### src/rtl/control_sequencer_pkg.sv
`default_nettype none
// ============================================================================
// Module   : minisrc_pkg
// Purpose  : Shared opcodes, ALU/MY codes, sequencer state type and decode
//            helpers for the MiniSRC control path.
// Revision : 1.0  initial release
// ============================================================================
package minisrc_pkg;

    localparam logic [4:0] c_OP_LD   = 5'b00000;
    localparam logic [4:0] c_OP_ST   = 5'b00010;
    localparam logic [4:0] c_OP_ADD  = 5'b00011;
    localparam logic [4:0] c_OP_SUB  = 5'b00100;
    localparam logic [4:0] c_OP_AND  = 5'b00101;
    localparam logic [4:0] c_OP_OR   = 5'b00110;
    localparam logic [4:0] c_OP_ADDI = 5'b01100;
    localparam logic [4:0] c_OP_MUL  = 5'b01111;
    localparam logic [4:0] c_OP_DIV  = 5'b10000;
    localparam logic [4:0] c_OP_NOP  = 5'b11010;
    localparam logic [4:0] c_OP_HALT = 5'b11011;

    localparam logic [3:0] c_ALU_ADD = 4'b0000;
    localparam logic [3:0] c_ALU_SUB = 4'b0001;
    localparam logic [3:0] c_ALU_OR  = 4'b0010;
    localparam logic [3:0] c_ALU_AND = 4'b0011;
    localparam logic [3:0] c_ALU_DIV = 4'b0100;
    localparam logic [3:0] c_ALU_MUL = 4'b0101;

    localparam logic [1:0] c_MY_RZ1 = 2'd0;
    localparam logic [1:0] c_MY_RZ0 = 2'd1;
    localparam logic [1:0] c_MY_MEM = 2'd2;
    localparam logic [1:0] c_MY_RET = 2'd3;

    typedef enum logic [2:0] {
        S_IDLE   = 3'd0,
        S_FETCH  = 3'd1,
        S_DECODE = 3'd2,
        S_EXEC   = 3'd3,
        S_MEM    = 3'd4,
        S_LOADY  = 3'd5,
        S_WB     = 3'd6,
        S_HALT   = 3'd7
    } state_t;

    function automatic logic is_legal(input logic [4:0] op);
        case (op)
            c_OP_LD, c_OP_ST, c_OP_ADD, c_OP_SUB, c_OP_AND, c_OP_OR,
            c_OP_ADDI, c_OP_MUL, c_OP_DIV, c_OP_NOP, c_OP_HALT: return 1'b1;
            default: return 1'b0;
        endcase
    endfunction

    // Memory and immediate forms all compute their operand/address with add.
    function automatic logic [3:0] alu_code(input logic [4:0] op);
        case (op)
            c_OP_SUB: return c_ALU_SUB;
            c_OP_OR:  return c_ALU_OR;
            c_OP_AND: return c_ALU_AND;
            c_OP_DIV: return c_ALU_DIV;
            c_OP_MUL: return c_ALU_MUL;
            default:  return c_ALU_ADD;
        endcase
    endfunction

endpackage
`default_nettype wire

### src/rtl/control_sequencer_if.sv
`default_nettype none
// ============================================================================
// Module   : control_sequencer_if
// Purpose  : Datapath control bundle between the sequencer and the datapath.
// Revision : 1.0  initial release
// ============================================================================
interface control_sequencer_if;
    logic [31:0] iIR;
    logic        iImemValid;
    logic        iDmemAck;
    logic        oIrEn, oPcEn, oRaEn, oRbEn, oRz0En, oRz1En, oRmEn, oRyEn;
    logic        oRfWe;
    logic        oMbSel;
    logic [1:0]  oMySel;
    logic [3:0]  oAluCtrl;
    logic        oDmemReq, oDmemWe;
    logic        oHalted;
    logic        oIllegal;

    modport master (
        input  iIR, iImemValid, iDmemAck,
        output oIrEn, oPcEn, oRaEn, oRbEn, oRz0En, oRz1En, oRmEn, oRyEn,
               oRfWe, oMbSel, oMySel, oAluCtrl, oDmemReq, oDmemWe,
               oHalted, oIllegal
    );

    modport slave (
        output iIR, iImemValid, iDmemAck,
        input  oIrEn, oPcEn, oRaEn, oRbEn, oRz0En, oRz1En, oRmEn, oRyEn,
               oRfWe, oMbSel, oMySel, oAluCtrl, oDmemReq, oDmemWe,
               oHalted, oIllegal
    );
endinterface
`default_nettype wire

### src/rtl/control_sequencer.sv
`default_nettype none
// ============================================================================
// Module   : control_sequencer
// Purpose  : Multicycle MiniSRC control unit; one instruction at a time with
//            instruction/data memory wait states and a multicycle divide.
// Revision : 1.0  initial release
// ============================================================================
module control_sequencer
    import minisrc_pkg::*;
#(
    parameter int DIV_LAT = 32
) (
    input  wire logic            iClk,
    input  wire logic            nRst,
    control_sequencer_if.master  bus
);

    localparam logic [7:0] c_DIV_LOAD = DIV_LAT[7:0];

    state_t     r_state;
    logic [4:0] r_op;
    logic [7:0] r_div_cnt;

    logic [4:0] w_ir_op;
    logic       w_unused_ir;
    logic       w_is_mem;

    assign w_ir_op     = bus.iIR[31:27];
    assign w_unused_ir = ^bus.iIR[26:0];
    assign w_is_mem    = (r_op == c_OP_LD) || (r_op == c_OP_ST);

    always_ff @(posedge iClk or negedge nRst) begin
        if (!nRst) begin
            r_state   <= S_IDLE;
            r_op      <= 5'd0;
            r_div_cnt <= 8'd0;
        end else begin
            case (r_state)
                S_IDLE:  r_state <= S_FETCH;
                S_FETCH: if (bus.iImemValid) r_state <= S_DECODE;
                S_DECODE: begin
                    r_op <= w_ir_op;
                    if (w_ir_op == c_OP_HALT) begin
                        r_state <= S_HALT;
                    end else if (w_ir_op == c_OP_NOP || !is_legal(w_ir_op)) begin
                        r_state <= S_FETCH;
                    end else begin
                        r_state   <= S_EXEC;
                        // Non-divide ops spend exactly one cycle in EXEC.
                        r_div_cnt <= (w_ir_op == c_OP_DIV) ? c_DIV_LOAD : 8'd1;
                    end
                end
                S_EXEC: begin
                    if (r_div_cnt > 8'd1) begin
                        r_div_cnt <= r_div_cnt - 8'd1;
                    end else begin
                        r_state <= w_is_mem ? S_MEM : S_LOADY;
                    end
                end
                S_MEM: begin
                    if (bus.iDmemAck) begin
                        r_state <= (r_op == c_OP_LD) ? S_WB : S_FETCH;
                    end
                end
                S_LOADY: r_state <= S_WB;
                S_WB:    r_state <= S_FETCH;
                S_HALT:  r_state <= S_HALT;
                default: r_state <= S_IDLE;
            endcase
        end
    end

    always_comb begin
        bus.oIrEn    = 1'b0;
        bus.oPcEn    = 1'b0;
        bus.oRaEn    = 1'b0;
        bus.oRbEn    = 1'b0;
        bus.oRz0En   = 1'b0;
        bus.oRz1En   = 1'b0;
        bus.oRmEn    = 1'b0;
        bus.oRyEn    = 1'b0;
        bus.oRfWe    = 1'b0;
        bus.oMbSel   = 1'b0;
        bus.oMySel   = c_MY_RZ1;
        bus.oAluCtrl = c_ALU_ADD;
        bus.oDmemReq = 1'b0;
        bus.oDmemWe  = 1'b0;
        bus.oHalted  = 1'b0;
        bus.oIllegal = 1'b0;
        case (r_state)
            S_FETCH: begin
                bus.oIrEn = bus.iImemValid;
                bus.oPcEn = bus.iImemValid;
            end
            S_DECODE: begin
                bus.oRaEn    = 1'b1;
                bus.oRbEn    = 1'b1;
                bus.oIllegal = !is_legal(w_ir_op);
            end
            S_EXEC: begin
                bus.oAluCtrl = alu_code(r_op);
                bus.oMbSel   = w_is_mem || (r_op == c_OP_ADDI);
                if (r_div_cnt == 8'd1) begin
                    bus.oRz0En = 1'b1;
                    bus.oRz1En = (r_op == c_OP_MUL) || (r_op == c_OP_DIV);
                    bus.oRmEn  = (r_op == c_OP_ST);
                end
            end
            S_MEM: begin
                bus.oDmemReq = 1'b1;
                bus.oDmemWe  = (r_op == c_OP_ST);
                if (bus.iDmemAck && r_op == c_OP_LD) begin
                    bus.oRyEn  = 1'b1;
                    bus.oMySel = c_MY_MEM;
                end
            end
            S_LOADY: begin
                bus.oRyEn  = 1'b1;
                bus.oMySel = c_MY_RZ0;
            end
            S_WB:    bus.oRfWe   = 1'b1;
            S_HALT:  bus.oHalted = 1'b1;
            default: ;
        endcase
    end

endmodule
`default_nettype wire

### src/flat_wrapper.sv
// flat-port wrapper written by rule: the top's interface ports become plain ports
module control_sequencer_flat import minisrc_pkg::*;
#(
    parameter int DIV_LAT = 32
)
  (iClk, nRst, bus_iIR, bus_iImemValid, bus_iDmemAck, bus_oIrEn, bus_oPcEn, bus_oRaEn, bus_oRbEn, bus_oRz0En, bus_oRz1En, bus_oRmEn, bus_oRyEn, bus_oRfWe, bus_oMbSel, bus_oMySel, bus_oAluCtrl, bus_oDmemReq, bus_oDmemWe, bus_oHalted, bus_oIllegal);
  control_sequencer_if bus_i ();
  input  wire logic iClk;
  input  wire logic nRst;
  input wire logic [$bits(bus_i.iIR)-1:0] bus_iIR;
  input wire logic [$bits(bus_i.iImemValid)-1:0] bus_iImemValid;
  input wire logic [$bits(bus_i.iDmemAck)-1:0] bus_iDmemAck;
  output wire logic [$bits(bus_i.oIrEn)-1:0] bus_oIrEn;
  output wire logic [$bits(bus_i.oPcEn)-1:0] bus_oPcEn;
  output wire logic [$bits(bus_i.oRaEn)-1:0] bus_oRaEn;
  output wire logic [$bits(bus_i.oRbEn)-1:0] bus_oRbEn;
  output wire logic [$bits(bus_i.oRz0En)-1:0] bus_oRz0En;
  output wire logic [$bits(bus_i.oRz1En)-1:0] bus_oRz1En;
  output wire logic [$bits(bus_i.oRmEn)-1:0] bus_oRmEn;
  output wire logic [$bits(bus_i.oRyEn)-1:0] bus_oRyEn;
  output wire logic [$bits(bus_i.oRfWe)-1:0] bus_oRfWe;
  output wire logic [$bits(bus_i.oMbSel)-1:0] bus_oMbSel;
  output wire logic [$bits(bus_i.oMySel)-1:0] bus_oMySel;
  output wire logic [$bits(bus_i.oAluCtrl)-1:0] bus_oAluCtrl;
  output wire logic [$bits(bus_i.oDmemReq)-1:0] bus_oDmemReq;
  output wire logic [$bits(bus_i.oDmemWe)-1:0] bus_oDmemWe;
  output wire logic [$bits(bus_i.oHalted)-1:0] bus_oHalted;
  output wire logic [$bits(bus_i.oIllegal)-1:0] bus_oIllegal;
  assign bus_i.iIR = bus_iIR;
  assign bus_i.iImemValid = bus_iImemValid;
  assign bus_i.iDmemAck = bus_iDmemAck;
  assign bus_oIrEn = bus_i.oIrEn;
  assign bus_oPcEn = bus_i.oPcEn;
  assign bus_oRaEn = bus_i.oRaEn;
  assign bus_oRbEn = bus_i.oRbEn;
  assign bus_oRz0En = bus_i.oRz0En;
  assign bus_oRz1En = bus_i.oRz1En;
  assign bus_oRmEn = bus_i.oRmEn;
  assign bus_oRyEn = bus_i.oRyEn;
  assign bus_oRfWe = bus_i.oRfWe;
  assign bus_oMbSel = bus_i.oMbSel;
  assign bus_oMySel = bus_i.oMySel;
  assign bus_oAluCtrl = bus_i.oAluCtrl;
  assign bus_oDmemReq = bus_i.oDmemReq;
  assign bus_oDmemWe = bus_i.oDmemWe;
  assign bus_oHalted = bus_i.oHalted;
  assign bus_oIllegal = bus_i.oIllegal;
  control_sequencer #(.DIV_LAT(DIV_LAT)) u_core (.iClk(iClk), .nRst(nRst), .bus(bus_i));
endmodule
### config.mk
export PLATFORM = asap7
export DESIGN_NAME = control_sequencer_flat
export DESIGN_NICKNAME = d
export VERILOG_FILES = /design/src/rtl/control_sequencer_pkg.sv /design/src/rtl/control_sequencer_if.sv /design/src/rtl/control_sequencer.sv /design/src/flat_wrapper.sv
export SDC_FILE = /design/constraint.sdc
export NUM_CORES = 1
export LEC_CHECK = 0
export BUFFER_PORTS_ARGS = -buffer_cell BUFx2_ASAP7_75t_R
export CAP_MARGIN = 20
export CELL_PAD_IN_SITES_DETAIL_PLACEMENT = 1
export CELL_PAD_IN_SITES_GLOBAL_PLACEMENT = 2
export CORE_ASPECT_RATIO = 1.4
export CORE_MARGIN = 0.75
export CORE_UTILIZATION = 28
export CORNER = TC
export CTS_CLUSTER_SIZE = 8
export DETAILED_ROUTE_END_ITERATION = 6
export PLACE_DENSITY_LB_ADDON = 0.1
export SLEW_MARGIN = 20
export SYNTH_ARGS = -nofsm -noshare
export SYNTH_HDL_FRONTEND = slang
export SYNTH_SLANG_ARGS = --single-unit
### constraint.sdc
# times in ps, capacitances in fF
create_clock -name iClk -period 213 [get_ports iClk]
set_input_delay 42.6 -clock iClk [delete_from_list [all_inputs] [get_ports iClk]]
set_output_delay 42.6 -clock iClk [all_outputs]
set_load 0.5 [all_outputs]
==> impl_metrics.tcl, run 1 <==
set metrics [dict create \
    status "finished, violations left" \
    violations "setup timing" \
    syn_area_sq_um 21.1 \
    cp.arrival_ps 251 \
    max-vdd-ir-drop_uv 5320 \
    cts.clk_slew.worst_paths_ps 29 \
    dp_cells 321 \
    wire_per_inst_microns 1.64 \
    postRouteAntennaNets 0 \
    grt_setup_unrepaired "true" \
    antenna_cells 0 \
    final_cells 353 \
    async_flop_share_pct 100 \
    rows 37 \
    cts.sinks 16 \
    fill_cells 503 \
    synth_area_leaders "DFFASRHQNx1, AND3x1, BUFx6f" \
    gr-usage-m3_pct 17.3 \
    layout-drive-gt1-share_pct 56.3 \
    first_iter_violations 17 \
    end_kind "output port" \
    skew_ps 3.50 \
    portBuffers 27 \
    critPathLaunch "u_core.r_op[3]" \
    gp_congestion 0.552 \
    setup_viol 35 \
    syn_area_per_cell_sq_um 0.125 \
    place_area_sq_um 29.3 \
    power.leakage_nw 34.2 \
    period_share_pct 138 \
    worst-path-max-fanout 2 \
    grt_overflow 0 \
    power.share.clock_pct 4.0 \
    syn_inst 169 \
    yosysUniqueCellTypes 39 \
    final_cell_mix "BUFx3, BUFx6f, INVx1" \
    drt-total-wl_microns 580 \
    yosysSeqAreaShare_pct 28.7 \
    die_area_sq_um 104 \
    syn_to_final_growth_pct 65.0 \
    multiInputGateArea_sq_um 13.7 \
    dr.pass1.iters 3 \
    place_hpwl_microns 460 \
    worst_slew_pin_slew_ps 73.7 \
    synth_area_leader_cell "DFFASRHQNx1" \
    p_int_uw 661 \
    finalInstanceArea_sq_um 34.9 \
    r2r_start "u_core.r_state[0]" \
    clk_latency_ps 44 \
    p_sw_share_pct 38.1 \
    drcViolationCount 0 \
    start_util_pct 29.0 \
    p_seq_share_pct 15.2 \
    crit_required_ps 170 \
    final_common_cell "BUFx3" \
    startpoint_type "flop" \
    yosys_warnings 1 \
    fmax_mhz 3410 \
    drv_slew 0 \
    grt_pass1_vias 2023 \
    grt_pass1_wl_microns 936 \
    htreeDepth 1 \
    p_sw_uw 407 \
    die_w_microns 8.84 \
    cts_tree "built" \
    hold_viol_final 0 \
    viasPerCell 5.44 \
    ff_latch_area_sq_um 6.07 \
    hold_path_class "in2async" \
    slew_headroom_pct 77.0 \
    finalCriticalPeriod_ps 293 \
    synth_top_area_share_pct 28.7 \
    grt-busiest-layer "M3" \
    ys_ff_latch 16 \
    grt_start_max_net_pins 17 \
    track_usage_pct 7.04 \
    combPwrFrac_pct 80.8 \
    use_m4_pct 1.16 \
    setup_ws_ps -80.2 \
    crit_type "reg2out" \
    cts.path.max_buffers 2 \
    io_pins 56 \
    power_density_nw_per_um2 30600 \
    die_y_microns 11.8 \
    ys.flop_type "DFFASRHQNx1" \
    max-cap-violations 0 \
    numCtsBuffers 3 \
    vias 1922 \
    coreArea_sq_um 72.8 \
    fin_nets 317 \
    root_buffer "BUFx2" \
    m2_usage_pct 13.5 \
]
==> kinds of logic after synthesis <==
logic type,count (synthesis),synth area share [%]
buffers and inverters,35,12.2
other,2,0.414
flip-flops,16,28.7
XOR/XNOR,4,3.10
AO/OA/AOI/OAI,42,23.7
AND/OR/NAND/NOR,70,31.9
==> routing by layer <==
metal	vias up	share of wire, %	routed length, microns
M1	798	-	-
M3	44	58	334
M2	1058	37	212
M7	-	0	0
M5	0	3.6	21
M4	22	2.2	13
M6	0	0	0
==> final cells by class <==
class,instances,area share [%]
Multi-Input combinational cell,116,39.4
Clock buffer,3,0.627
Inverter,22,3.39
Sequential cell,16,17.4
Tie cell,17,2.13
Tap cell,74,6.19
Timing Repair Buffer,105,30.9
==> power groups by stage <==
stage / Clock, mW / Sequential, mW / Combinational, mW
3_3_place_gp: 0 / 0.164 / 0.619
2_1_floorplan: 0 / 0.175 / 0.415
5_1_grt: 0.0464 / 0.165 / 0.898
6_report: 0.0431 / 0.162 / 0.863
4_1_cts: 0.0446 / 0.162 / 0.803
3_5_place_dp: 0 / 0.165 / 0.624
==> final timing paths <==
path | to | slack [ps] | cells past startpoint
setup / recovery | bus_oRz1En | -80 | 6
hold / removal | u_core.r_div_cnt[0] | 15 | 2
setup reg to reg | u_core.r_state[2] | -59 | 9
hold reg to reg | u_core.r_div_cnt[7] | 70 | 2
max in group asynchronous | u_core.r_op[2] | 175 | 2
min in group iClk | u_core.r_op[0] | 38 | 3
==> metrics by stage <==
step / util, % / TNS [ps] / hold slack, ps / worst slack (ps) / power (mW)
2_1_floorplan: - / -270 / 21.4 / -28.7 / 0.590
3_3_place_gp: 40.3 / -627 / 53.9 / -32.7 / 0.784
3_5_place_dp: 40.3 / -681 / 54.5 / -34.9 / 0.790
4_1_cts: 46.2 / -1949 / 0.0357 / -81.1 / 1.01
5_1_grt: 47.9 / -2257 / 16.0 / -91.2 / 1.11
6_report: 47.9 / -2010 / 15.0 / -80.2 / 1.07
==> what timing repair did <==
item	in CTS	in global routing
pin swaps	30	21
hold buffers	0	1
setup endpoints to repair	35	35
cloned	0	0
endpoints found under the hold margin	0	5
resized for setup	56	20
setup buffers	20	15
==> flip-flops by register name (all words and copies together) (netlist names) <==
register          count
u_core.r_state        3
u_core.r_op           5
u_core.r_div_cnt      8
==> worst max-delay path, stage by stage, from the launching register on <==
cell	delay [ps]
DFFASRHQNx1	66
OR3x1	36
OR3x1	30
INVx1	9
OA21x2	23
AND3x1	24
BUFx3	17
==> cells in the mapped netlist, types with 2 or more instances <==
cell	count
OA211x2	3
NOR3x1	2
OA21x2	6
AND2x4	2
AO32x1	3
AOI21x1	3
DFFASRHQNx1	16
OR3x1	9
AO21x2	4
AND2x2	9
NOR2x1	11
AND3x1	17
OAI21x1	2
BUFx2	4
AO221x1	6
AND4x1	7
BUFx6f	7
AND5x1	4
NAND2x1	5
INVx1	19
XNOR2x2	2
AO21x1	11
No activity file was read; power rests on OpenSTA's default activity.
==> run 2, diff against run 1 <==
Settings changed: CTS_BUF_LIST set to BUFx16f_ASAP7_75t_R.
==> impl_metrics.tcl, run 2 (same netlist as run 1, synthesis figures left out) <==
set metrics [dict create \
    status "finished, violations left" \
    violations "setup timing" \
    period_share_pct 131 \
    cts_tree "built" \
    root_buffer "BUFx16f" \
    portBuffers 27 \
    layout-drive-gt1-share_pct 54.9 \
    power.total_mw 1.12 \
    post-place-ws_ps -34.9 \
    largest_registers "u_core.r_div_cnt (8), u_core.r_op (5), u_core.r_state (3)" \
    grt_start_max_net_pins 17 \
    final_common_cell "BUFx3" \
    power_density_nw_per_um2 32200 \
    p_sw_uw 407 \
    fmax_mhz 3580 \
    worst-path-max-fanout 2 \
    worst_slew_pin_slew_ps 74.5 \
    cts.sinks 16 \
    max-cap-violations 0 \
    reg2reg_depth 10 \
    first_iter_violations 29 \
    cts.path.max_buffers 2 \
    crit_required_ps 170 \
    numCtsBuffers 3 \
    top_register "u_core.r_div_cnt" \
    finalInstanceArea_sq_um 34.8 \
    grt_pass1_wl_microns 939 \
    crit_type "reg2out" \
    start_util_pct 29.0 \
    setup_viol 35 \
    gp_congestion 0.552 \
    drt-total-wl_microns 588 \
    rows 37 \
    place_area_sq_um 29.3 \
    final_cell_mix "BUFx3, BUFx6f, INVx1" \
    clk_latency_ps 36 \
    p_seq_share_pct 14.6 \
    drv_slew 0 \
    r2r_start "u_core.r_state[0]" \
    htreeDepth 1 \
    viasPerCell 5.56 \
    io_pins 56 \
    drcViolationCount 0 \
    power.share.clock_pct 12.0 \
    die_w_microns 8.84 \
    power.leakage_nw 34.0 \
    skew_ps 1.35 \
    combPwrFrac_pct 73.3 \
    antenna_cells 0 \
    fin_nets 311 \
    end_kind "output port" \
    cts.clk_slew.worst_paths_ps 10 \
    hold_viol_final 0 \
    grt_pass1_vias 2010 \
    dr.pass1.iters 2 \
    track_usage_pct 7.13 \
    p_int_uw 713 \
    hold_path_class "in2async" \
    place_hpwl_microns 460 \
    final_util_pct 47.7 \
    postRouteAntennaNets 0 \
    fill_cells 501 \
    die_area_sq_um 104 \
    max-vdd-ir-drop_uv 6860 \
    ff2ff_setup_slack_ps -44 \
    grt_overflow 0 \
    syn_to_final_growth_pct 64.4 \
    wire_per_inst_microns 1.69 \
    vias 1929 \
    slew_headroom_pct 76.7 \
    die_y_microns 11.8 \
    final_cells 347 \
    p_sw_share_pct 36.4 \
    grt_setup_unrepaired "true" \
    fin_tns_setup_ps -1553 \
    finalCriticalPeriod_ps 280 \
    coreArea_sq_um 72.8 \
    r2r-end "u_core.r_op[0]" \
    largest_register_ffs 8 \
    setup_ws_ps -66.7 \
    holdWs_ps 14.8 \
    dp_cells 321 \
    startpoint_type "flop" \
    cp.arrival_ps 237 \
]
## run 2: changes by cell type in the layout (fill, tap and decap cells not counted)
| cell | delta |
|---|---|
| BUFx3 | -1 |
| BUFx6f | -6 |
| BUFx2 | -4 |
| NAND2x2 | -1 |
| BUFx4f | +2 |
| NAND2x1 | +1 |
| BUFx16f | +3 |
## run 2: worst max path at each step
| stage | startpoint | cells after the start | slack [ps] | endpoint |
|---|---|---|---|---|
| 2_1_floorplan | u_core.r_op[0] | 5 | -29 | bus_oRz1En |
| 3_3_place_gp | u_core.r_op[4] | 5 | -33 | bus_oRz1En |
| 3_5_place_dp | bus_iIR[31] | 6 | -35 | u_core.r_div_cnt[4] |
| 4_1_cts | u_core.r_op[3] | 6 | -67 | bus_oRz1En |
| 5_1_grt | u_core.r_op[3] | 6 | -76 | bus_oRz1En |
| 6_report | u_core.r_op[3] | 6 | -67 | bus_oRz1En |
## run 2: worst max-delay path: stages, from the launching register on
cell	delay (ps)
DFFASRHQNx1	60
OR3x1	36
OR3x1	31
INVx1	9
OA21x2	23
AND3x1	24
BUFx3	17
## run 2: power groups by stage
stage               Sequential (mW)  Combinational (mW)  Clock [mW]
floorplan                     0.175               0.415           0
global placement              0.164               0.619           0
detailed placement            0.165               0.624           0
CTS                           0.164               0.771       0.135
global route                  0.166               0.854       0.139
finish                        0.164               0.821       0.135
## run 2: metal layers
layer	up-vias	GRT usage [%]	wire, microns
M1	786	-	-
M2	1077	13.1	216
M3	43	17.7	334
M4	23	1.16	13
M5	0	1.90	23
M6	0	0	0
M7	-	0	0
## run 2: final cells by class
cell class / instances / area [sq um] / area share (%)
clock buffer: 3 / 0.962 / 2.77
sequential: 16 / 6.07 / 17.4
inverter: 22 / 1.18 / 3.40
tie: 17 / 0.744 / 2.14
timing repair buffer: 99 / 9.97 / 28.7
multi-input combinational: 116 / 13.7 / 39.3
tap: 74 / 2.16 / 6.21
## run 2: repair_timing
item,in CTS,in global routing
pin swaps,29,13
hold buffers,0,0
resized for setup,50,17
setup endpoints to repair,35,35
setup buffers,17,12
==> run 3, diff against run 2 <==
Settings changed: GPL_TIMING_DRIVEN set to 0.
==> impl_metrics.tcl, run 3 (same netlist as run 1, synthesis figures left out) <==
set metrics [dict create \
    gp_congestion 0.540 \
    crit_type "reg2out" \
    max-cap-violations 0 \
    slowest_stage "DFFASRHQNx1" \
    drv_slew 0 \
    maxUsedRoutingLayer "M5" \
    largest_register_ffs 8 \
    cp.arrival_ps 244 \
    cts_tree "built" \
    hold_path_class "in2async" \
    post-place-ws_ps -60.2 \
    cpLargestDelayFamily "simple AND/OR/NAND/NOR gates" \
    grt_setup_unrepaired "true" \
    htreeDepth 1 \
    track_usage_pct 7.21 \
    status "finished, violations left" \
    die_area_sq_um 104 \
    wl_m4_microns 18 \
    worst-path-max-fanout 3 \
    wl_m2_microns 212 \
    power.leakage_nw 34.9 \
    final_cell_mix "BUFx3, BUFx6f, INVx1, DFFASRHQNx1, TIEHIx1" \
    cts.clk_slew.worst_paths_ps 10 \
    root_buffer "BUFx16f" \
    finalCriticalPeriod_ps 287 \
    setup_viol 35 \
    first_iter_violations 18 \
    die_y_microns 11.8 \
    power_density_nw_per_um2 33300 \
    antenna_cells 0 \
    fill_cells 491 \
    cp_common_cell "OR3x1" \
    io_pins 56 \
    top_register "u_core.r_div_cnt" \
    rows 37 \
    numCtsBuffers 3 \
    die_w_microns 8.84 \
    fin_nets 296 \
    cts.path.max_buffers 2 \
    final_common_cell "BUFx3" \
    place_hpwl_microns 407 \
    syn_to_final_growth_pct 62.8 \
    fmax_mhz 3480 \
    clk_latency_ps 37 \
    drt-total-wl_microns 600 \
    setup_ws_ps -74.0 \
    skew_ps 1.98 \
    grt_start_max_net_pins 17 \
    wl_m3_microns 351 \
    postRouteAntennaNets 0 \
    layout-drive-gt1-share_pct 52.3 \
    crit_required_ps 170 \
    dr.pass1.iters 4 \
    max_stage_delay_ps 63 \
    crit_chain "OR3x1 > OR3x1 > INVx1 > OA21x2 > AND3x1 > BUFx3" \
    max-vdd-ir-drop_uv 5770 \
    viasPerCell 5.79 \
    coreArea_sq_um 72.8 \
    end_kind "output port" \
    worst_slew_pin_slew_ps 75.5 \
    violations "setup timing" \
    largest_registers "u_core.r_div_cnt (8), u_core.r_op (5), u_core.r_state (3)" \
    cts.sinks 16 \
    final_util_pct 47.3 \
    grt_overflow 0 \
    wire_per_inst_microns 1.81 \
    grt_pass1_wl_microns 955 \
    period_share_pct 135 \
    drcViolationCount 0 \
    slew_headroom_pct 76.4 \
    grt_pass1_vias 1960 \
    vias 1923 \
    cp_num_buf_inv 2 \
    hold_viol_final 0 \
    portBuffers 23 \
    startpoint_type "flop" \
    start_util_pct 29.0 \
]
[run 3: cell count changes in the layout (fill, tap and decap cells not counted), sizes merged]
cell	delta
BUF	-15
[run 3: worst paths after layout]
path                       cells past startpoint           startpoint                   to  slack [ps]
setup / recovery                               6       u_core.r_op[3]           bus_oRz1En         -74
hold / removal                                 1                 nRst  u_core.r_div_cnt[7]          15
setup reg to reg                              10    u_core.r_state[0]    u_core.r_state[1]         -57
hold reg to reg                                2  u_core.r_div_cnt[7]  u_core.r_div_cnt[7]          69
max in group asynchronous                      1                 nRst       u_core.r_op[4]         179
min in group iClk                              2          bus_iIR[27]       u_core.r_op[0]          39
[run 3: metrics by stage]
stage	power, mW	hold slack [ps]	area, sq um	instances	setup TNS [ps]
floorplan	0.590	21.4	22.4	184	-270
global placement	0.669	54.8	26.2	281	-822
detailed placement	0.674	55.4	26.2	281	-859
CTS	1.11	16.7	33.6	326	-1566
global route	1.18	16.6	34.4	332	-1816
finish	1.15	15.1	34.4	332	-1607
[run 3: layer usage]
metal  GRT usage, %  up-vias
M1                -      757
M2             13.9     1082
M3             17.4       62
M4             1.36       22
M5             1.73        0
M6                0        0
M7                0        -
[run 3: power by group]
group	switching (mW)	internal, mW
Combinational	0.355	0.492
Sequential	0.0264	0.136
Clock	0.0387	0.0975
Total	0.420	0.726
[run 3: area by class of cell]
type                    instances  area, sq um  share of cell area, %
plain buffers                  13         1.76                   5.12
clock buffers                   3        0.962                   2.80
tie cells                      17        0.744                   2.16
inverters                      22         1.27                   3.68
flip-flops and latches         16         6.07                   17.6
repair buffers                 71         7.89                   22.9
multi-input cells             116         13.6                   39.4
well taps                      74         2.16                   6.27
[run 3: worst reg2reg max path, stage delays in order, from the launching register on]
cell and delay [ps]:
DFFASRHQNx1 58, BUFx6f 24, INVx5 9, OR3x1 30
BUFx6f 22, INVx5 10, BUFx12f 17, BUFx6f 16
BUFx12f 16, AO221x1 29, AO21x2 22
[run 3: timing repair]
action	CTS	global route
cloned	0	0
setup buffers	42	11
gates resized for setup	71	15
endpoints found under the setup margin	35	35
endpoints found under the hold margin	0	0
pin swaps	28	16
hold buffers	0	0
